The PDK used here is IHP SG13G2 with a modified .lib file: the timing, capacitance and power values were changed, while the .lef, .gds and wire RC files are unchanged. All results below are for the modified .lib, and differ from what the original PDK gives.

**config.mk**
```make
export PLATFORM = ihp-sg13g2
export DESIGN_NAME = cpu0_mem_arbiter_flat
export DESIGN_NICKNAME = d
export VERILOG_FILES = /design/src/rtl/cpu0_pkg.sv /design/src/rtl/cpu0_mem_arbiter_if.sv /design/src/rtl/cpu0_arb_rr2.sv /design/src/rtl/cpu0_mem_arbiter.sv /design/src/flat_wrapper.sv
export SDC_FILE = /design/constraint.sdc
export NUM_CORES = 1
export LEC_CHECK = 0
export ABC_AREA = 1
export BUFFER_PORTS_ARGS = -buffer_cell sg13g2_buf_2
export CORE_UTILIZATION = 53
export CTS_CLUSTER_DIAMETER = 40
export DETAILED_ROUTE_END_ITERATION = 7
export GPL_ROUTABILITY_DRIVEN = 0
export GPL_TIMING_DRIVEN = 0
export HOLD_SLACK_MARGIN = 0.08
export LIB_FILES = /design/modified/sg13g2_stdcell_typ_1p20V_25C.lib
export PLACE_DENSITY = 0.83
export REMOVE_ABC_BUFFERS = 1
export SLEW_MARGIN = 20
export SYNTH_ARGS = -nofsm -noshare
export SYNTH_HDL_FRONTEND = slang
export SYNTH_HIERARCHICAL = 1
export SYNTH_SLANG_ARGS = --single-unit
```
**constraint.sdc**
```tcl
create_clock -name clock -period 2.55 [get_ports clock]
set_input_delay 0.3825 -clock clock [delete_from_list [all_inputs] [get_ports clock]]
set_output_delay 0.3825 -clock clock [all_outputs]
set_load 0.01 [all_outputs]
```
**src/rtl/cpu0_pkg.sv**
```systemverilog
// Shared cpu0 definitions: access size codes, memory map constants,
// arbiter state encoding and an address range helper.
package cpu0_pkg;

    localparam logic [1:0] INT32 = 2'd3;
    localparam logic [1:0] INT24 = 2'd2;
    localparam logic [1:0] INT16 = 2'd1;
    localparam logic [1:0] BYTE  = 2'd0;

    localparam logic [31:0] MEMSIZE  = 32'h0000_7000;
    localparam logic [31:0] IOADDR   = 32'hFF00_0000;
    localparam logic [7:0]  MEMEMPTY = 8'hFF;

    typedef enum logic [1:0] {
        ARB_IDLE   = 2'd0,
        ARB_ACCESS = 2'd1,
        ARB_RESP   = 2'd2
    } arb_state_e;

    // A 32-bit access starting above memsize-4 would run off the end.
    function automatic logic addr_oor(
        input logic [31:0] addr,
        input logic [31:0] memsize
    );
        return addr > (memsize - 32'd4);
    endfunction

endpackage

```
**src/rtl/cpu0_mem_arbiter_if.sv**
```systemverilog
// Bus bundle of the two-master cpu0 memory arbiter.
// Ports: m0_*/m1_* req/ack masters, mem_* memory port, grant/busy status.
interface cpu0_mem_arbiter_if;

    logic        m0_req;
    logic        m0_rw;
    logic [1:0]  m0_size;
    logic [31:0] m0_addr;
    logic [31:0] m0_wdata;
    logic        m0_ack;
    logic [31:0] m0_rdata;
    logic        m0_err;

    logic        m1_req;
    logic        m1_rw;
    logic [1:0]  m1_size;
    logic [31:0] m1_addr;
    logic [31:0] m1_wdata;
    logic        m1_ack;
    logic [31:0] m1_rdata;
    logic        m1_err;

    logic        mem_en;
    logic        mem_rw;
    logic [1:0]  mem_size;
    logic [31:0] mem_abus;
    logic [31:0] mem_wdata;
    logic [31:0] mem_rdata;

    logic        grant;
    logic        busy;

    // Arbiter side.
    modport slave (
        input  m0_req, m0_rw, m0_size, m0_addr, m0_wdata,
        output m0_ack, m0_rdata, m0_err,
        input  m1_req, m1_rw, m1_size, m1_addr, m1_wdata,
        output m1_ack, m1_rdata, m1_err,
        output mem_en, mem_rw, mem_size, mem_abus, mem_wdata,
        input  mem_rdata,
        output grant, busy
    );

    // Environment side: masters plus memory.
    modport master (
        output m0_req, m0_rw, m0_size, m0_addr, m0_wdata,
        input  m0_ack, m0_rdata, m0_err,
        output m1_req, m1_rw, m1_size, m1_addr, m1_wdata,
        input  m1_ack, m1_rdata, m1_err,
        input  mem_en, mem_rw, mem_size, mem_abus, mem_wdata,
        output mem_rdata,
        input  grant, busy
    );

endinterface

```
**src/rtl/cpu0_arb_rr2.sv**
```systemverilog
// Two-way round-robin picker.
// Ports: req[1:0] requests, last = previous winner; valid, winner id.
module cpu0_arb_rr2 (
    input  logic [1:0] req,
    input  logic       last,
    output logic       valid,
    output logic       winner
);

    always_comb begin
        valid  = |req;
        winner = 1'b0;
        unique case (1'b1)
            (req == 2'b11): winner = ~last;
            (req == 2'b10): winner = 1'b1;
            default:        winner = 1'b0;
        endcase
    end

endmodule

```
**src/rtl/cpu0_mem_arbiter.sv**
```systemverilog
// Shares the cpu0 memory port between two req/ack masters, round-robin.
// Ports: clock, reset (sync, active-high), bus (slave modport).
module cpu0_mem_arbiter #(
    parameter int unsigned ACCESS_CYCLES = 1,
    parameter logic [31:0] MEMSIZE       = cpu0_pkg::MEMSIZE
) (
    input  logic               clock,
    input  logic               reset,
    cpu0_mem_arbiter_if.slave  bus
);

    import cpu0_pkg::*;

    localparam int CW = $clog2(ACCESS_CYCLES + 1);
    localparam logic [CW-1:0] CNT_LOAD = CW'(ACCESS_CYCLES - 1);

    arb_state_e state_q, state_d;

    logic              last_q, last_d;
    logic [CW-1:0]     cnt_q, cnt_d;
    logic              grant_q, grant_d;
    logic              busy_q, busy_d;
    logic              mem_en_q, mem_en_d;
    logic              mem_rw_q, mem_rw_d;
    logic [1:0]        mem_size_q, mem_size_d;
    logic [31:0]       mem_abus_q, mem_abus_d;
    logic [31:0]       mem_wdata_q, mem_wdata_d;
    logic [1:0][31:0]  rdata_q, rdata_d;
    logic [1:0]        ack_q, ack_d;
    logic [1:0]        err_q, err_d;

    logic              pick_valid;
    logic              pick_id;
    logic              sel_rw;
    logic [1:0]        sel_size;
    logic [31:0]       sel_addr;
    logic [31:0]       sel_wdata;

    cpu0_arb_rr2 u_rr (
        .req    ({bus.m1_req, bus.m0_req}),
        .last   (last_q),
        .valid  (pick_valid),
        .winner (pick_id)
    );

    always_comb begin
        sel_rw    = bus.m0_rw;
        sel_size  = bus.m0_size;
        sel_addr  = bus.m0_addr;
        sel_wdata = bus.m0_wdata;
        if (pick_id) begin
            sel_rw    = bus.m1_rw;
            sel_size  = bus.m1_size;
            sel_addr  = bus.m1_addr;
            sel_wdata = bus.m1_wdata;
        end
    end

    always_comb begin
        state_d     = state_q;
        last_d      = last_q;
        cnt_d       = cnt_q;
        grant_d     = grant_q;
        mem_en_d    = mem_en_q;
        mem_rw_d    = mem_rw_q;
        mem_size_d  = mem_size_q;
        mem_abus_d  = mem_abus_q;
        mem_wdata_d = mem_wdata_q;
        rdata_d     = rdata_q;
        ack_d       = 2'b00;
        err_d       = 2'b00;

        unique case (state_q)
            ARB_IDLE: begin
                if (pick_valid) begin
                    grant_d     = pick_id;
                    last_d      = pick_id;
                    mem_rw_d    = sel_rw;
                    mem_size_d  = sel_size;
                    mem_abus_d  = sel_addr;
                    mem_wdata_d = sel_wdata;
                    if (addr_oor(sel_addr, MEMSIZE)) begin
                        // Bad address: answer straight away, memory untouched.
                        ack_d[pick_id]   = 1'b1;
                        err_d[pick_id]   = 1'b1;
                        rdata_d[pick_id] = '0;
                        state_d          = ARB_RESP;
                    end else begin
                        cnt_d    = CNT_LOAD;
                        mem_en_d = 1'b1;
                        state_d  = ARB_ACCESS;
                    end
                end
            end
            ARB_ACCESS: begin
                if (cnt_q != '0) begin
                    cnt_d = cnt_q - CW'(1);
                end else begin
                    mem_en_d       = 1'b0;
                    ack_d[grant_q] = 1'b1;
                    if (mem_rw_q) begin
                        rdata_d[grant_q] = bus.mem_rdata;
                    end
                    state_d = ARB_RESP;
                end
            end
            ARB_RESP: begin
                state_d = ARB_IDLE;
            end
            default: begin
                state_d  = ARB_IDLE;
                mem_en_d = 1'b0;
            end
        endcase

        busy_d = (state_d != ARB_IDLE);
    end

    always_ff @(posedge clock) begin
        if (reset) begin
            state_q     <= ARB_IDLE;
            last_q      <= 1'b1;
            cnt_q       <= '0;
            grant_q     <= 1'b0;
            busy_q      <= 1'b0;
            mem_en_q    <= 1'b0;
            mem_rw_q    <= 1'b0;
            mem_size_q  <= 2'b00;
            mem_abus_q  <= '0;
            mem_wdata_q <= '0;
            rdata_q     <= '0;
            ack_q       <= 2'b00;
            err_q       <= 2'b00;
        end else begin
            state_q     <= state_d;
            last_q      <= last_d;
            cnt_q       <= cnt_d;
            grant_q     <= grant_d;
            busy_q      <= busy_d;
            mem_en_q    <= mem_en_d;
            mem_rw_q    <= mem_rw_d;
            mem_size_q  <= mem_size_d;
            mem_abus_q  <= mem_abus_d;
            mem_wdata_q <= mem_wdata_d;
            rdata_q     <= rdata_d;
            ack_q       <= ack_d;
            err_q       <= err_d;
        end
    end

    assign bus.m0_ack    = ack_q[0];
    assign bus.m1_ack    = ack_q[1];
    assign bus.m0_err    = err_q[0];
    assign bus.m1_err    = err_q[1];
    assign bus.m0_rdata  = rdata_q[0];
    assign bus.m1_rdata  = rdata_q[1];
    assign bus.mem_en    = mem_en_q;
    assign bus.mem_rw    = mem_rw_q;
    assign bus.mem_size  = mem_size_q;
    assign bus.mem_abus  = mem_abus_q;
    assign bus.mem_wdata = mem_wdata_q;
    assign bus.grant     = grant_q;
    assign bus.busy      = busy_q;

endmodule

```
**src/flat_wrapper.sv**
```systemverilog
// flat-port wrapper written by rule: the top's interface ports become plain ports
module cpu0_mem_arbiter_flat import cpu0_pkg::*;
#(
    parameter int unsigned ACCESS_CYCLES = 1,
    parameter logic [31:0] MEMSIZE       = cpu0_pkg::MEMSIZE
)
  (clock, reset, bus_m0_req, bus_m0_rw, bus_m0_size, bus_m0_addr, bus_m0_wdata, bus_m0_ack, bus_m0_rdata, bus_m0_err, bus_m1_req, bus_m1_rw, bus_m1_size, bus_m1_addr, bus_m1_wdata, bus_m1_ack, bus_m1_rdata, bus_m1_err, bus_mem_en, bus_mem_rw, bus_mem_size, bus_mem_abus, bus_mem_wdata, bus_mem_rdata, bus_grant, bus_busy);
  cpu0_mem_arbiter_if bus_i ();
  input  logic clock;
  input  logic reset;
  input wire logic [$bits(bus_i.m0_req)-1:0] bus_m0_req;
  input wire logic [$bits(bus_i.m0_rw)-1:0] bus_m0_rw;
  input wire logic [$bits(bus_i.m0_size)-1:0] bus_m0_size;
  input wire logic [$bits(bus_i.m0_addr)-1:0] bus_m0_addr;
  input wire logic [$bits(bus_i.m0_wdata)-1:0] bus_m0_wdata;
  output wire logic [$bits(bus_i.m0_ack)-1:0] bus_m0_ack;
  output wire logic [$bits(bus_i.m0_rdata)-1:0] bus_m0_rdata;
  output wire logic [$bits(bus_i.m0_err)-1:0] bus_m0_err;
  input wire logic [$bits(bus_i.m1_req)-1:0] bus_m1_req;
  input wire logic [$bits(bus_i.m1_rw)-1:0] bus_m1_rw;
  input wire logic [$bits(bus_i.m1_size)-1:0] bus_m1_size;
  input wire logic [$bits(bus_i.m1_addr)-1:0] bus_m1_addr;
  input wire logic [$bits(bus_i.m1_wdata)-1:0] bus_m1_wdata;
  output wire logic [$bits(bus_i.m1_ack)-1:0] bus_m1_ack;
  output wire logic [$bits(bus_i.m1_rdata)-1:0] bus_m1_rdata;
  output wire logic [$bits(bus_i.m1_err)-1:0] bus_m1_err;
  output wire logic [$bits(bus_i.mem_en)-1:0] bus_mem_en;
  output wire logic [$bits(bus_i.mem_rw)-1:0] bus_mem_rw;
  output wire logic [$bits(bus_i.mem_size)-1:0] bus_mem_size;
  output wire logic [$bits(bus_i.mem_abus)-1:0] bus_mem_abus;
  output wire logic [$bits(bus_i.mem_wdata)-1:0] bus_mem_wdata;
  input wire logic [$bits(bus_i.mem_rdata)-1:0] bus_mem_rdata;
  output wire logic [$bits(bus_i.grant)-1:0] bus_grant;
  output wire logic [$bits(bus_i.busy)-1:0] bus_busy;
  assign bus_i.m0_req = bus_m0_req;
  assign bus_i.m0_rw = bus_m0_rw;
  assign bus_i.m0_size = bus_m0_size;
  assign bus_i.m0_addr = bus_m0_addr;
  assign bus_i.m0_wdata = bus_m0_wdata;
  assign bus_m0_ack = bus_i.m0_ack;
  assign bus_m0_rdata = bus_i.m0_rdata;
  assign bus_m0_err = bus_i.m0_err;
  assign bus_i.m1_req = bus_m1_req;
  assign bus_i.m1_rw = bus_m1_rw;
  assign bus_i.m1_size = bus_m1_size;
  assign bus_i.m1_addr = bus_m1_addr;
  assign bus_i.m1_wdata = bus_m1_wdata;
  assign bus_m1_ack = bus_i.m1_ack;
  assign bus_m1_rdata = bus_i.m1_rdata;
  assign bus_m1_err = bus_i.m1_err;
  assign bus_mem_en = bus_i.mem_en;
  assign bus_mem_rw = bus_i.mem_rw;
  assign bus_mem_size = bus_i.mem_size;
  assign bus_mem_abus = bus_i.mem_abus;
  assign bus_mem_wdata = bus_i.mem_wdata;
  assign bus_i.mem_rdata = bus_mem_rdata;
  assign bus_grant = bus_i.grant;
  assign bus_busy = bus_i.busy;
  cpu0_mem_arbiter #(.ACCESS_CYCLES(ACCESS_CYCLES), .MEMSIZE(MEMSIZE)) u_core (.clock(clock), .reset(reset), .bus(bus_i));
endmodule
```
**ihp-sg13g2_excerpts/config.mk**
```make
# Excerpt of ihp-sg13g2/config.mk
# A value set with ?= is a default, which the design's own settings replace.
export DONT_USE_CELLS += \
sg13g2_lgcp_1 \
sg13g2_sighold \
sg13g2_slgcp_1 \
sg13g2_dfrbp_2
export MIN_ROUTING_LAYER    ?= Metal2
export MAX_ROUTING_LAYER    ?= Metal5
```
**ihp-sg13g2_excerpts/tech.lef**
```lef
# Excerpt of ihp-sg13g2/lef/sg13g2_tech.lef
LAYER Metal1
  TYPE ROUTING ;
  DIRECTION HORIZONTAL ;
  PITCH 0.42 ;
  WIDTH 0.16 ;
END Metal1
LAYER Metal2
  TYPE ROUTING ;
  DIRECTION VERTICAL ;
  PITCH 0.48 ;
  WIDTH 0.20 ;
END Metal2
LAYER Metal3
  TYPE ROUTING ;
  DIRECTION HORIZONTAL ;
  PITCH 0.42 ;
  WIDTH 0.20 ;
END Metal3
LAYER Metal4
  TYPE ROUTING ;
  DIRECTION VERTICAL ;
  PITCH 0.48 ;
  WIDTH 0.20 ;
END Metal4
LAYER Metal5
  TYPE ROUTING ;
  DIRECTION HORIZONTAL ;
  PITCH 0.42 ;
  WIDTH 0.20 ;
END Metal5
# Excerpt of ihp-sg13g2/lef/sg13g2_stdcell.lef
SITE CoreSite
  CLASS CORE ;
  SIZE 0.48 BY 3.78 ;
END CoreSite
```
**ihp-sg13g2_excerpts/setRC.tcl**
```tcl
# Excerpt of ihp-sg13g2/setRC.tcl
# Resistance in kohm and capacitance in pF, per um of wire. Final timing uses extracted values instead.
set_layer_rc -layer Metal2 -resistance 2.53519E-03 -capacitance 1.69121E-04
set_layer_rc -layer Metal3 -resistance 1.54329E-03 -capacitance 1.82832E-04
set_layer_rc -layer Metal4 -resistance 6.31424E-04 -capacitance 1.66454E-04
set_layer_rc -layer Metal5 -resistance 6.84051E-04 -capacitance 8.57431E-05
set_wire_rc -signal -resistance 2.07259E-03 -capacitance 1.73072E-04
set_wire_rc -clock -resistance 2.48603E-03 -capacitance 1.44812E-04
```
**ihp-sg13g2_excerpts/modified/cells.lib**
```liberty
/* modified .lib (not the original values) */
/* Excerpt of the modified library that the flow read. It holds, for a selection of cell families,
   the type with the most instances after synthesis of run 1. It also covers part of the worst setup
   path after synthesis of run 1. Some of that path's arcs have their delay table, with only the
   index points near the path's slews and loads. Of an arc's conditions, only those that set its
   delay on the path are kept. The other tables are samples, cut to their first index points. Other
   cells, attributes and tables are omitted. */
/* /design/modified/sg13g2_stdcell_typ_1p20V_25C.lib (modified) */
library (sg13g2_stdcell_typ_1p20V_25C) {
  delay_model : table_lookup;
  capacitive_load_unit (1,pf);
  leakage_power_unit : "1pW";
  time_unit : "1ns";
  voltage_unit : "1V";
  nom_voltage : 1.2;
  power_lut_template (POWER_7x7ds1) {
    variable_1 : input_transition_time;
    variable_2 : total_output_net_capacitance;
  }
  lu_table_template (TIMING_DELAY_7x7ds1) {
    variable_1 : input_net_transition;
    variable_2 : total_output_net_capacitance;
  }
  power_lut_template (passive_POWER_7x1ds1) {
    variable_1 : input_transition_time;
  }
  cell (sg13g2_a21oi_1) {
    area : 9.072;
    cell_leakage_power : 125.925;
    pin (Y) {
      direction : "output";
      function : "!((A1*A2)+B1)";
      max_capacitance : 0.3;
      timing () {
        related_pin : "A1";
        timing_sense : negative_unate;
        timing_type : combinational;
        cell_rise (TIMING_DELAY_7x7ds1) {
          index_1 ("0.0186, 0.0966, 0.174");
          index_2 ("0.001, 0.0234");
          values ( \
            "0.0539467, 0.205508", \
            "0.083545, 0.242836", \
            "0.0997471, 0.27422" \
          );
        }
      }
    }
    pin (A1) {
      direction : "input";
      capacitance : 0.00430991;
    }
    pin (A2) {
      direction : "input";
      capacitance : 0.00436077;
    }
    pin (B1) {
      direction : "input";
      capacitance : 0.00411595;
    }
  }
  cell (sg13g2_buf_1) {
    area : 7.2576;
    cell_leakage_power : 182.023;
    pin (X) {
      direction : "output";
      function : "A";
      max_capacitance : 0.3;
    }
    pin (A) {
      direction : "input";
      capacitance : 0.0026708;
    }
  }
  cell (sg13g2_buf_16) {
    area : 45.36;
    pin (X) {
      direction : "output";
      function : "A";
      max_capacitance : 4.8;
      timing () {
        related_pin : "A";
        timing_sense : positive_unate;
        timing_type : combinational;
        cell_rise (TIMING_DELAY_7x7ds1) {
          index_1 ("0.0186, 0.0966, 0.174");
          index_2 ("0.001, 0.3744");
          values ( \
            "0.0677232, 0.15723", \
            "0.113268, 0.204219", \
            "0.142811, 0.236202" \
          );
        }
      }
    }
    pin (A) {
      direction : "input";
      capacitance : 0.0201189;
    }
  }
  cell (sg13g2_dfrbpq_1) {
    area : 48.9888;
    cell_leakage_power : 852.562;
    pin (Q) {
      direction : "output";
      function : "IQ";
      max_capacitance : 0.3;
      timing () {
        related_pin : "CLK";
        timing_sense : non_unate;
        timing_type : rising_edge;
        cell_rise (TIMING_DELAY_7x7ds1) {
          index_1 ("0.0186, 0.0966");
          index_2 ("0.001, 0.0234, 0.039");
          values ( \
            "0.250099, 0.35449, 0.423795", \
            "0.310213, 0.415523, 0.485014" \
          );
        }
      }
    }
    pin (CLK) {
      direction : "input";
      capacitance : 0.0034621;
      internal_power () {
        rise_power (passive_POWER_7x1ds1) {
          index_1 ("0.0186, 0.0966, 0.174");
          values ( \
            "0.0110468, 0.0106605, 0.0106869" \
          );
        }
      }
    }
    pin (D) {
      direction : "input";
      capacitance : 0.00177452;
    }
    pin (RESET_B) {
      direction : "input";
      capacitance : 0.00635832;
    }
    ff (IQ,IQN) {
      clear : "RESET_B'";
      clocked_on : "CLK";
      next_state : "D";
    }
  }
  cell (sg13g2_inv_1) {
    area : 5.4432;
    cell_leakage_power : 100.175;
    pin (Y) {
      direction : "output";
      function : "!(A)";
      max_capacitance : 0.3;
    }
    pin (A) {
      direction : "input";
      capacitance : 0.00407178;
    }
  }
  cell (sg13g2_inv_2) {
    area : 7.2576;
    pin (Y) {
      direction : "output";
      function : "!(A)";
      max_capacitance : 0.6;
      timing () {
        related_pin : "A";
        timing_sense : negative_unate;
        timing_type : combinational;
        cell_rise (TIMING_DELAY_7x7ds1) {
          index_1 ("0.0186, 0.0966, 0.174");
          index_2 ("0.001, 0.0468");
          values ( \
            "0.0184183, 0.0868312", \
            "0.0346734, 0.130517", \
            "0.0425663, 0.164908" \
          );
        }
      }
    }
    pin (A) {
      direction : "input";
      capacitance : 0.00805833;
    }
  }
  cell (sg13g2_nand2_2) {
    area : 10.8864;
    pin (Y) {
      direction : "output";
      function : "!(A*B)";
      max_capacitance : 0.6;
      timing () {
        related_pin : "A";
        timing_sense : negative_unate;
        timing_type : combinational;
        cell_fall (TIMING_DELAY_7x7ds1) {
          index_1 ("0.0186, 0.0966");
          index_2 ("0.001, 0.0468");
          values ( \
            "0.0319228, 0.14776", \
            "0.0559638, 0.195368" \
          );
        }
      }
    }
    pin (A) {
      direction : "input";
      capacitance : 0.0062067;
    }
    pin (B) {
      direction : "input";
      capacitance : 0.00634157;
    }
  }
  cell (sg13g2_nand3_1) {
    area : 9.072;
    cell_leakage_power : 128.162;
    pin (Y) {
      direction : "output";
      function : "!(A*B*C)";
      max_capacitance : 0.3;
    }
    pin (A) {
      direction : "input";
      capacitance : 0.00319654;
    }
    pin (B) {
      direction : "input";
      capacitance : 0.00334053;
    }
    pin (C) {
      direction : "input";
      capacitance : 0.00330688;
    }
  }
  cell (sg13g2_nor2_2) {
    area : 10.8864;
    pin (Y) {
      direction : "output";
      function : "!(A+B)";
      max_capacitance : 0.3;
      timing () {
        related_pin : "A";
        timing_sense : negative_unate;
        timing_type : combinational;
        cell_fall (TIMING_DELAY_7x7ds1) {
          index_1 ("0.0186, 0.0966, 0.174");
          index_2 ("0.001, 0.0234");
          values ( \
            "0.0222261, 0.0477679", \
            "0.0459565, 0.086448", \
            "0.0593036, 0.112601" \
          );
        }
      }
    }
    pin (A) {
      direction : "input";
      capacitance : 0.00644169;
    }
    pin (B) {
      direction : "input";
      capacitance : 0.0062208;
    }
  }
  cell (sg13g2_nor3_2) {
    area : 16.3296;
    cell_leakage_power : 226.566;
    pin (Y) {
      direction : "output";
      function : "!(A+B+C)";
      max_capacitance : 0.6;
      timing () {
        related_pin : "B";
        timing_sense : negative_unate;
        timing_type : combinational;
        cell_rise (TIMING_DELAY_7x7ds1) {
          index_1 ("0.0186, 0.0966");
          index_2 ("0.001, 0.0468, 0.078");
          values ( \
            "0.0608156, 0.253231, 0.382246", \
            "0.083889, 0.280579, 0.410103" \
          );
        }
      }
      internal_power () {
        related_pin : "C";
        rise_power (POWER_7x7ds1) {
          index_1 ("0.0186, 0.0966");
          index_2 ("0.001, 0.0468");
          values ( \
            "0.00503991, 0.00571488", \
            "0.00488586, 0.00532393" \
          );
        }
      }
    }
    pin (A) {
      direction : "input";
      capacitance : 0.00639326;
    }
    pin (B) {
      direction : "input";
      capacitance : 0.0063845;
    }
    pin (C) {
      direction : "input";
      capacitance : 0.00618475;
    }
  }
  cell (sg13g2_o21ai_1) {
    area : 9.072;
    cell_leakage_power : 131.706;
    pin (Y) {
      direction : "output";
      function : "!((A1+A2)*B1)";
      max_capacitance : 0.3;
      timing () {
        related_pin : "B1";
        timing_sense : negative_unate;
        timing_type : combinational;
        when : "(!A1 * A2)";
        cell_rise (TIMING_DELAY_7x7ds1) {
          index_1 ("0.0186, 0.0966");
          index_2 ("0.001, 0.0234");
          values ( \
            "0.0264734, 0.104902", \
            "0.0504919, 0.148729" \
          );
        }
      }
      internal_power () {
        related_pin : "B1";
        rise_power (POWER_7x7ds1) {
          index_1 ("0.0186, 0.0966");
          index_2 ("0.001, 0.0234");
          values ( \
            "0.00131187, 0.00170969", \
            "0.00119306, 0.00152686" \
          );
        }
      }
    }
    pin (A1) {
      direction : "input";
      capacitance : 0.00340527;
    }
    pin (A2) {
      direction : "input";
      capacitance : 0.00337401;
    }
    pin (B1) {
      direction : "input";
      capacitance : 0.00324173;
    }
  }
  cell (sg13g2_tiehi) {
    area : 7.2576;
    cell_leakage_power : 60.9694;
    pin (L_HI) {
      direction : "output";
      function : "1";
    }
  }
}
```
Results with the modified .lib:
== The excerpt's cells in the synthesized netlist of run 1 ==
{| class="wikitable"
|+ Cells by type
! cell !! count !! total area (µm²)
|-
| o21ai_1 || 147 || 1333.6
|-
| dfrbpq_1 || 141 || 6907.4
|-
| nor3_2 || 121 || 1975.9
|-
| a21oi_1 || 107 || 970.7
|-
| inv_1 || 75 || 408.2
|-
| nor2_2 || 65 || 707.6
|-
| nand3_1 || 64 || 580.6
|-
| buf_1 || 58 || 420.9
|-
| buf_16 || 10 || 453.6
|-
| nand2_2 || 1 || 10.9
|-
| inv_2 || 1 || 7.3
|-
| tiehi || 1 || 7.3
|-
| types not in the excerpt (12) || 186 || 1663.8
|-
| all cells || 977 || 15447.8
|}

== Cell delays on the worst setup path before layout of run 1 ==
No wires, ideal clock.

* Path type: input port to flip-flop
* Arrival at the input port: 0.3825 ns

{| class="wikitable"
|+ Arcs
! cell !! pins !! edge in and out !! slew at the input (ns) !! output load (pF) !! cell delay (ns)
|-
| inv_2 || A->Y || fall->rise || 0.0000 || 0.0064 || 0.0218
|-
| nor2_2 || A->Y || rise->fall || 0.0176 || 0.0061 || 0.0277
|-
| nor2b_2 || A->Y || fall->rise || 0.0192 || 0.0205 || 0.0835
|-
| buf_16 || A->X || rise->rise || 0.0953 || 0.0503 || 0.1245
|-
| buf_16 || A->X || rise->rise || 0.0360 || 0.0574 || 0.0915
|-
| buf_16 || A->X || rise->rise || 0.0350 || 0.0350 || 0.0854
|-
| nand2b_1 || B->Y || rise->fall || 0.0283 || 0.0032 || 0.0575
|-
| o21ai_1 || B1->Y || fall->rise || 0.0395 || 0.0075 || 0.0573
|-
| nand2_1 || A->Y || rise->fall || 0.1114 || 0.0065 || 0.0967
|-
| nor2_2 || A->Y || fall->rise || 0.0741 || 0.0063 || 0.0687
|-
| nand2_2 || A->Y || rise->fall || 0.0501 || 0.0065 || 0.0566
|-
| nor3_2 || A->Y || fall->rise || 0.0431 || 0.0171 || 0.1409
|-
| nor2b_2 || A->Y || rise->fall || 0.1355 || 0.0148 || 0.0688
|-
| nor2b_2 || A->Y || fall->rise || 0.0484 || 0.0332 || 0.1301
|-
| buf_16 || A->X || rise->rise || 0.1452 || 0.1360 || 0.1652
|-
| buf_16 || A->X || rise->rise || 0.0628 || 0.0638 || 0.1087
|-
| nor3_2 || C->Y || rise->fall || 0.0382 || 0.0064 || 0.0322
|-
| nor3_2 || B->Y || fall->rise || 0.0499 || 0.0018 || 0.0733
|}

* Arrival: 1.8730 ns
* Required time: 2.3431 ns
* Setup slack: 0.4701 ns

Results with the modified .lib:
==> results of run 1 <==
-- through the flow --
| stage | hold WS (ns) | setup TNS, ns | utilization | power, W | setup slack, ns |
|---|---|---|---|---|---|
| 2_1_floorplan | 0.394 | -259.68 | - | 0.00381 | -2.58 |
| 3_3_place_gp | 0.432 | -479.28 | 0.637 | 0.00418 | -4.76 |
| 3_5_place_dp | 0.430 | -125.41 | 0.672 | 0.00421 | -2.27 |
| 4_1_cts | 0.173 | -0.536 | 0.768 | 0.00694 | -0.0301 |
| 5_1_grt | 0.145 | -8.41 | 0.776 | 0.00720 | -0.196 |
| 6_report | 0.188 | 0 | 0.776 | 0.00698 | 0.00537 |
-- kinds of logic after synthesis --
logic type / synth area share
simple gates: 0.297
compound gates: 0.150
buf+inv: 0.105
other cells: 0.000470
flops: 0.447
-- routing by layer --
| layer | up-vias | track usage | share of wire |
|---|---|---|---|
| Metal5 | - | 0 | 0.00035 |
| Metal4 | 4 | 0.00367 | 0.045 |
| Metal3 | 332 | 0.215 | 0.44 |
| Metal2 | 4162 | 0.344 | 0.51 |
| Metal1 | 4451 | - | - |
-- flip-flops by register name, summed over array words and instances (netlist names), 2 cells and up --
register	cells
u_core/bus.mem_abus	32
u_core/bus.mem_wdata	32
u_core/bus.m0_rdata	32
u_core/ack_q	2
u_core/state_q	2
u_core/bus.mem_size	2
u_core/err_q	2
u_core/bus.m1_rdata	32
-- power by group --
group / switching (W) / internal (W)
Clock: 0.000956 / 0.00166
Combinational: 0.000634 / 0.000419
Sequential: 0.0000928 / 0.00322
Total: 0.00168 / 0.00530
-- worst min path at each step --
stage	from	end	slack, ns	cells past startpoint
after floorplan	u_core/state_q[1]	u_core/ack_q[0]	0.39	1
after global placement	u_core/bus.mem_abus[24]	u_core/bus.mem_abus[24]	0.43	2
after detailed placement	u_core/state_q[1]	u_core/ack_q[1]	0.43	1
after CTS	bus_m0_wdata[31]	u_core/bus.mem_wdata[31]	0.17	3
after global routing	bus_m0_wdata[17]	u_core/bus.mem_wdata[17]	0.14	3
final	bus_m0_wdata[6]	u_core/bus.mem_wdata[6]	0.19	3
-- worst register-to-register path: stages (launching register included) --
cell	delay, ns
sg13g2_dfrbpq_2	0.32
sg13g2_inv_4	0.04
sg13g2_nor2_2	0.03
sg13g2_nor2b_2	0.14
sg13g2_buf_8	0.16
sg13g2_inv_8	0.05
sg13g2_buf_16	0.10
sg13g2_buf_16	0.09
sg13g2_o21ai_1	0.19
sg13g2_nand2_2	0.11
sg13g2_nor2_2	0.09
sg13g2_nand2_2	0.08
sg13g2_nor3_2	0.14
sg13g2_nor2b_2	0.06
sg13g2_nor2b_2	0.11
sg13g2_buf_8	0.14
sg13g2_buf_16	0.08
sg13g2_nor2_2	0.06
sg13g2_buf_8	0.13
sg13g2_buf_16	0.11
sg13g2_nor2_2	0.06
sg13g2_nor3_2	0.03
-- cell usage in the layout, fill, tap and decap left out --
cell,n
sg13g2_buf_2,318
sg13g2_a21oi_1,106
sg13g2_inv_4,1
sg13g2_nor3_1,11
sg13g2_dfrbpq_2,1
sg13g2_nor2b_1,40
sg13g2_nor4_1,2
sg13g2_buf_1,120
sg13g2_inv_8,1
sg13g2_buf_8,59
sg13g2_nor3_2,121
sg13g2_a21o_1,1
sg13g2_nand2b_1,7
sg13g2_inv_2,1
sg13g2_nor2b_2,3
sg13g2_a21oi_2,1
sg13g2_buf_16,29
sg13g2_buf_4,4
sg13g2_dfrbpq_1,140
sg13g2_nand2_2,10
sg13g2_tiehi,141
sg13g2_nand2_1,23
sg13g2_nor2_2,84
sg13g2_nor2_1,50
sg13g2_nand3_1,64
sg13g2_o21ai_1,147
sg13g2_inv_1,88
-- what timing repair did --
item | 4_1_cts | 5_1_grt
endpoints found under the setup margin | 85 | 67
setup buffers | 47 | 5
pin swaps | 13 | 11
resized for setup | 131 | 34
-- layout make-up --
type | count | share of cell area
clock buffers | 49 | 0.0684
clock inverters | 13 | 0.00322
inverters | 78 | 0.0202
multi-input cells | 670 | 0.319
flip-flops and latches | 141 | 0.314
tie cells | 141 | 0.0465
repair buffers | 481 | 0.228
==> summary.md, run 1 <==
| Metric | Value |
|---|---|
| Status | `finished with violations` |
| Violated checks | `fanout limit` |
| Cell type of the slowest stage on the worst timing path | `sg13g2_dfrbpq_2` |
| Drt first-iter violations | `605` |
| Peak fanout along the critical path | `8` |
| Antenna Diode Count | `0` |
| Port Buffers | `about 310` |
| Cell taking the most area after synthesis | `sg13g2_dfrbpq_1` |
| Ratio of cells with drive above 1 in the final layout | `0.402` |
| Number of cells traversed by the worst register-to-register path | `21` |
| Most frequent cell after synthesis | `sg13g2_o21ai_1` |
| Drt total wl | `45,500 um` |
| Number of global-route vias before repair | `8,896` |
| Detail Route Antenna Nets | `0` |
| Post-route fraction of the period consumed by the critical path | `0.998` |
| Actual transition at the worst max-transition pin | `0.411 ns` |
| Pin count of the biggest net entering global routing | `17` |
| Post-detailed-route DRC marker count | `0` |
| Element type at the critical path end | `register` |
| Most frequent cells after synthesis | `sg13g2_o21ai_1, sg13g2_dfrbpq_1, sg13g2_nor3_2` |
| Shortest clock period the worst path allows after layout | `2.54 ns` |
| Root cell of the clock tree | `sg13g2_buf_8` |
| Placed Cells | `1,474` |
| Number of buffers inserted during clock tree synthesis | `49` |
| Mapped cell area | `0.0154 sq mm` |
| Leakage | `766 nW` |
| Power per unit of standard cell area | `318 mW/mm^2` |
| Core footprint | `0.0283 sq mm` |
| Most instantiated flip-flop cell in the synthesis netlist | `sg13g2_dfrbpq_1` |
| Average wire per standard cell | `28.9 um` |
| Required @ worst endpoint | `2.83 ns` |
| Synthesized instance count | `977` |
| Sum of Metal4 wire segment lengths after detailed routing | `2050 um` |
| GRT Residual Overflow | `0` |
| Post-Syn Area per Cell | `15.8 sq um` |
| Number of logic stages on the critical path including buffering | `21` |
| Clock tree from TritonCTS | `done` |
| Worst EP arrival | `approximately 2.8 ns` |
| Ranking of synthesized cells by area | `sg13g2_dfrbpq_1, sg13g2_nor3_2, sg13g2_o21ai_1` |
| Max-slew violations | `0` |
| Number of filler instances in the final layout | `1,217` |
| Die boundary height | `just over 200 um` |
| Class of the tightest hold or removal check | `primary input to register` |
| Post-layout instance count excluding filler cells | `1,573` |
| Yosys Warn Count | `5` |
| Number of antenna violations at the first check in global routing | `0` |
| Maximum level of the CTS H-tree | `5` |
| Setup crit start kind | `register` |
| End of the critical path | `u_core/bus.m1_rdata[2]` |
| Startpoint of the worst setup timing path | `u_core/last_q` |
| Initial Util | `0.545` |
| Delay of the slowest cell on the worst path | `0.32 ns` |
| Clock slew at the register clock pins of the worst setup and hold paths | `0.03 ns` |
| Post-route cell area | `0.0220 sq mm` |
| Post-layout nets | `between 1,500 and 2,000` |
| Count of pins on the block boundary | `a little over 300` |
| Area Overhead vs Synth | `42.3%` |
| # Max-Cap Violations | `0` |
| Half-perimeter wire length after detailed placement | `between 30,000 and 40,000 um` |
| Critical path class | `register to register` |
| Post-synthesis register bit count | `141` |
| Buffers and inverters on the worst path | `9` |
| IR Drop Worst-Case VDD | `0.00882 V` |
| Amount of wire on Metal3 after detailed routing | `20,100 um` |
| Number of sinks driven by the clock tree | `~140` |
| Critical R2R Capture | `u_core/bus.m1_rdata[2]` |
| Max frequency | `393 MHz` |
| Number of rows created at floorplan | `44` |
| FF-to-FF Start | `u_core/last_q` |
| Proportion of synthesized chip area in sequential cells | `0.447` |
| Die area | `0.0423 sq mm` |
| FF+latch area | `0.00691 sq mm` |
| Synth cell types | `24` |
| Placed Instance Area | `0.0191 sq mm` |
| Final setup violation count | `0` |
| Sum of routed wire segments on Metal2 | `23,300 um` |
| Critical path's top delay family | `simple AND/OR/NAND/NOR gates` |
| Clk buf depth | `3` |
| Total vias in the final route | `8,949` |
| Worst Clk Skew | `0.0146 ns` |
| Quantity of hold-fixing buffers added after cts | `0` |
| Die X | `~200 um` |
| Fraction of synthesized cell area taken by the top area cell type | `0.447` |
| Flop-to-flop setup slack | `0.005 ns` |
| Crit-path cells | `inv_4 > nor2_2 > nor2b_2 > buf_8 > inv_8 > buf_16 > buf_16 > o21ai_1 > nand2_2 > nor2_2 > nand2_2 > nor3_2 > nor2b_2 > nor2b_2 > buf_8 > buf_16 > nor2_2 > buf_8 > buf_16 > nor2_2 > nor3_2` |
| First drt pass iteration count | `5` |
| Global-route usage over all layers | `0.137` |
| Pins over their fanout limit | `1` |
| Number of hold violations in the final report | `0` |
| Setup repair after global routing missed its margin | `true` |
| Well Taps | `0` |
| Area of the multi-input gates | `~0.0070 sq mm` |
| Source-to-sink clock delay at the later pin of the worst-skew pair | `0.50 ns` |
| First-pass GRT wire length | `65,900 um` |
| Max-slew headroom at the worst pin | `0.836` |
| Number of vias per cell after detailed routing | `5.69` |
No activity file was read; power rests on OpenSTA's default activity.
==> run 2, diff against run 1 <==
--- a/config.mk
+++ b/config.mk
@@ -7,14 +7,15 @@
 export LEC_CHECK = 0
 export ABC_AREA = 1
 export BUFFER_PORTS_ARGS = -buffer_cell sg13g2_buf_2
-export CORE_UTILIZATION = 53
+export CORE_UTILIZATION = 54
+export CTS_BUF_LIST = sg13g2_buf_4
 export CTS_CLUSTER_DIAMETER = 40
 export DETAILED_ROUTE_END_ITERATION = 7
 export GPL_ROUTABILITY_DRIVEN = 0
 export GPL_TIMING_DRIVEN = 0
 export HOLD_SLACK_MARGIN = 0.08
 export LIB_FILES = /design/modified/sg13g2_stdcell_typ_1p20V_25C.lib
-export PLACE_DENSITY = 0.83
+export PLACE_DENSITY = 0.84
 export REMOVE_ABC_BUFFERS = 1
 export SLEW_MARGIN = 20
 export SYNTH_ARGS = -nofsm -noshare
Results with the modified .lib:
==> summary.md, run 2 (synthesized netlist as in run 1, its figures left out) <==
| Metric | Value |
|---|---|
| Placed Cells | `1,473 (was 1,474)` |
| Half-perimeter wire length after detailed placement | `34,000 um (was 33,900 um)` |
| Peak fanout along the critical path | `8 (unchanged)` |
| Worst Clk Skew | `0.0171 ns (was 0.0146 ns)` |
| Count of pins on the block boundary | `308 (unchanged)` |
| Number of hold violations in the final report | `0 (unchanged)` |
| Clock slew at the register clock pins of the worst setup and hold paths | `0.06 ns (was 0.03 ns)` |
| Required @ worst endpoint | `2.85 ns (was 2.83 ns)` |
| Setup repair after global routing missed its margin | `true (unchanged)` |
| Final setup violation count | `60 (was 0)` |
| Class of the tightest hold or removal check | `primary input to register (unchanged)` |
| Post-route fraction of the period consumed by the critical path | `1.02 (was 0.998)` |
| Placed Instance Area | `0.0191 sq mm (about the same)` |
| Setup WS post-layout | `-0.0618 ns (was 0.00537 ns)` |
| Pins over their fanout limit | `1 (unchanged)` |
| First drt pass iteration count | `4 (was 5)` |
| Number of antenna violations at the first check in global routing | `0 (unchanged)` |
| Max frequency | `383 MHz (was 393 MHz)` |
| Actual transition at the worst max-transition pin | `0.420 ns (was 0.411 ns)` |
| Root cell of the clock tree | `sg13g2_buf_4 (was sg13g2_buf_8)` |
| Max-slew headroom at the worst pin | `0.832 (was 0.836)` |
| Source-to-sink clock delay at the later pin of the worst-skew pair | `0.52 ns (was 0.50 ns)` |
| Shortest clock period the worst path allows after layout | `2.61 ns (was 2.54 ns)` |
| Element type at the critical path end | `register (unchanged)` |
| Number of filler instances in the final layout | `1,198 (was 1,217)` |
| # Max-Cap Violations | `0 (unchanged)` |
| Antenna Diode Count | `0 (unchanged)` |
| Setup slack at placement | `-1.91 ns (was -2.27 ns)` |
| Ratio of cells with drive above 1 in the final layout | `0.406 (was 0.402)` |
| Detail Route Antenna Nets | `0 (unchanged)` |
| Quantity of hold-fixing buffers added after cts | `0 (unchanged)` |
| Global-route usage over all layers | `0.137 (about the same)` |
| Number of cells traversed by the worst register-to-register path | `22 (was 21)` |
| Drt first-iter violations | `606 (was 605)` |
| Setup crit start kind | `register (unchanged)` |
| Power per unit of standard cell area | `267 mW/mm^2 (was 318 mW/mm^2)` |
| Port Buffers | `307 (unchanged)` |
| Violated checks | `fanout limit, setup timing (was fanout limit)` |
| Average wire per standard cell | `28.4 um (was 28.9 um)` |
| Post-detailed-route DRC marker count | `0 (unchanged)` |
| Clk buf depth | `3 (unchanged)` |
| Final TNS setup | `-1.86 ns (was 0 ns)` |
| Top library cells by usage in the layout, fill and taps aside | `sg13g2_buf_2, sg13g2_o21ai_1, sg13g2_tiehi (unchanged)` |
| Number of vias per cell after detailed routing | `5.63 (was 5.69)` |
| Critical path class | `register to register (unchanged)` |
| Number of global-route vias before repair | `8,700 (was 8,896)` |
| Number of rows created at floorplan | `44 (unchanged)` |
| WHS Path Cells | `3 (unchanged)` |
| Area Overhead vs Synth | `37.7% (was 42.3%)` |
| Core footprint | `0.0280 sq mm (was 0.0283 sq mm)` |
| Clock tree from TritonCTS | `done (unchanged)` |
| Number of buffers inserted during clock tree synthesis | `49 (unchanged)` |
| Initial Util | `0.551 (was 0.545)` |
| First-pass GRT wire length | `65,200 um (was 65,900 um)` |
| Drt total wl | `45,100 um (was 45,500 um)` |
| Leakage | `764 nW (was 766 nW)` |
| Most common cell after layout, fill and taps aside | `sg13g2_buf_2 (unchanged)` |
| Post-route cell area | `0.0213 sq mm (was 0.0220 sq mm)` |
| Status | `finished with violations (unchanged)` |
| Pin count of the biggest net entering global routing | `17 (unchanged)` |
| Worst EP arrival | `2.91 ns (was 2.83 ns)` |
| Post-layout nets | `1,746 (was 1,732)` |
| Die boundary height | `204 um (was 206 um)` |
| Maximum level of the CTS H-tree | `5 (unchanged)` |
| Post-layout instance count excluding filler cells | `1,587 (was 1,573)` |
| IR Drop Worst-Case VDD | `0.00274 V (was 0.00882 V)` |
| Max-slew violations | `0 (unchanged)` |
| Number of sinks driven by the clock tree | `141 (unchanged)` |
| GRT Residual Overflow | `0 (unchanged)` |
| Die X | `204 um (was 206 um)` |
| Total vias in the final route | `8,935 (was 8,949)` |
| Well Taps | `0 (unchanged)` |
| Die area | `0.0417 sq mm (was 0.0423 sq mm)` |
==> run 2: changes by cell type in the layout (fill, tap and decap cells not counted), moves of 2 or more <==
| cell | before | now |
|---|---|---|
| sg13g2_buf_4 | 4 | 53 |
| sg13g2_buf_8 | 59 | 20 |
| sg13g2_buf_16 | 29 | 14 |
| sg13g2_nand2_2 | 10 | 7 |
| sg13g2_buf_2 | 318 | 334 |
| sg13g2_nor3_2 | 121 | 123 |
| sg13g2_nor3_1 | 11 | 9 |
| sg13g2_buf_1 | 120 | 123 |
| sg13g2_nand2_1 | 23 | 26 |
==> run 2: per-stage QoR <==
step / power, W / util / hold slack [ns]
after floorplan: 0.00381 / - / 0.394
after global placement: 0.00418 / 0.645 / 0.423
after detailed placement: 0.00420 / 0.680 / 0.429
after CTS: 0.00560 / 0.742 / 0.131
after global routing: 0.00589 / 0.759 / 0.117
final: 0.00569 / 0.759 / 0.152
==> run 2: final cells by class <==
class | count | area [sq um] | area share
Tie cell | 141 | 1020 | 0.0481
Clock buffer | 49 | 711 | 0.0334
Sequential cell | 141 | 6910 | 0.325
Multi-Input combinational cell | 670 | 7020 | 0.330
Timing Repair Buffer | 495 | 5090 | 0.239
Inverter | 78 | 446 | 0.0210
Clock inverter | 13 | 70.8 | 0.00333
==> run 2: repair_timing <==
item,4_1_cts,5_1_grt
gates resized for setup,110,54
setup buffers,49,17
pin swaps,12,16
endpoints found under the setup margin,80,76
==> run 2: path summary, 6_finish.rpt <==
check	to	start	slack, ns
hold / removal	u_core/bus.mem_wdata[2]	bus_m0_wdata[2]	0.15
hold reg to reg	u_core/ack_q[0]	u_core/state_q[1]	0.46
setup / recovery	u_core/bus.m0_rdata[12]	u_core/last_q	-0.06
setup reg to reg	u_core/bus.m0_rdata[12]	u_core/last_q	-0.06
==> run 2: metal layers <==
metal	routed length [um]	vias to the layer above	GRT usage
Metal3	20200	375	0.219
Metal5	33	-	0
Metal1	-	4476	-
Metal2	22700	4078	0.340
Metal4	2260	6	0.00395
==> run 2: where the power goes <==
part	internal, W	total (W)	switching, W
combinational	0.000424	0.00105	0.000628
clock	0.000634	0.00134	0.000703
sequential	0.00320	0.00330	0.0000934
total	0.00426	0.00569	0.00142
==> run 2: critical path, stage by stage (launching register included) <==
cell,delay [ns]
sg13g2_dfrbpq_2,0.34
sg13g2_inv_4,0.04
sg13g2_nor2_2,0.04
sg13g2_nor2b_2,0.15
sg13g2_buf_8,0.16
sg13g2_buf_16,0.09
sg13g2_buf_8,0.09
sg13g2_buf_16,0.09
sg13g2_nand2_1,0.06
sg13g2_o21ai_1,0.08
sg13g2_nand2_1,0.13
sg13g2_nor2_1,0.10
sg13g2_nand2_2,0.08
sg13g2_nor2_2,0.08
sg13g2_nor3_2,0.05
sg13g2_nor2b_2,0.06
sg13g2_nor2b_2,0.10
sg13g2_buf_8,0.12
sg13g2_nor2_2,0.14
sg13g2_buf_8,0.17
sg13g2_buf_16,0.11
sg13g2_nor2_2,0.03
sg13g2_nor3_2,0.10
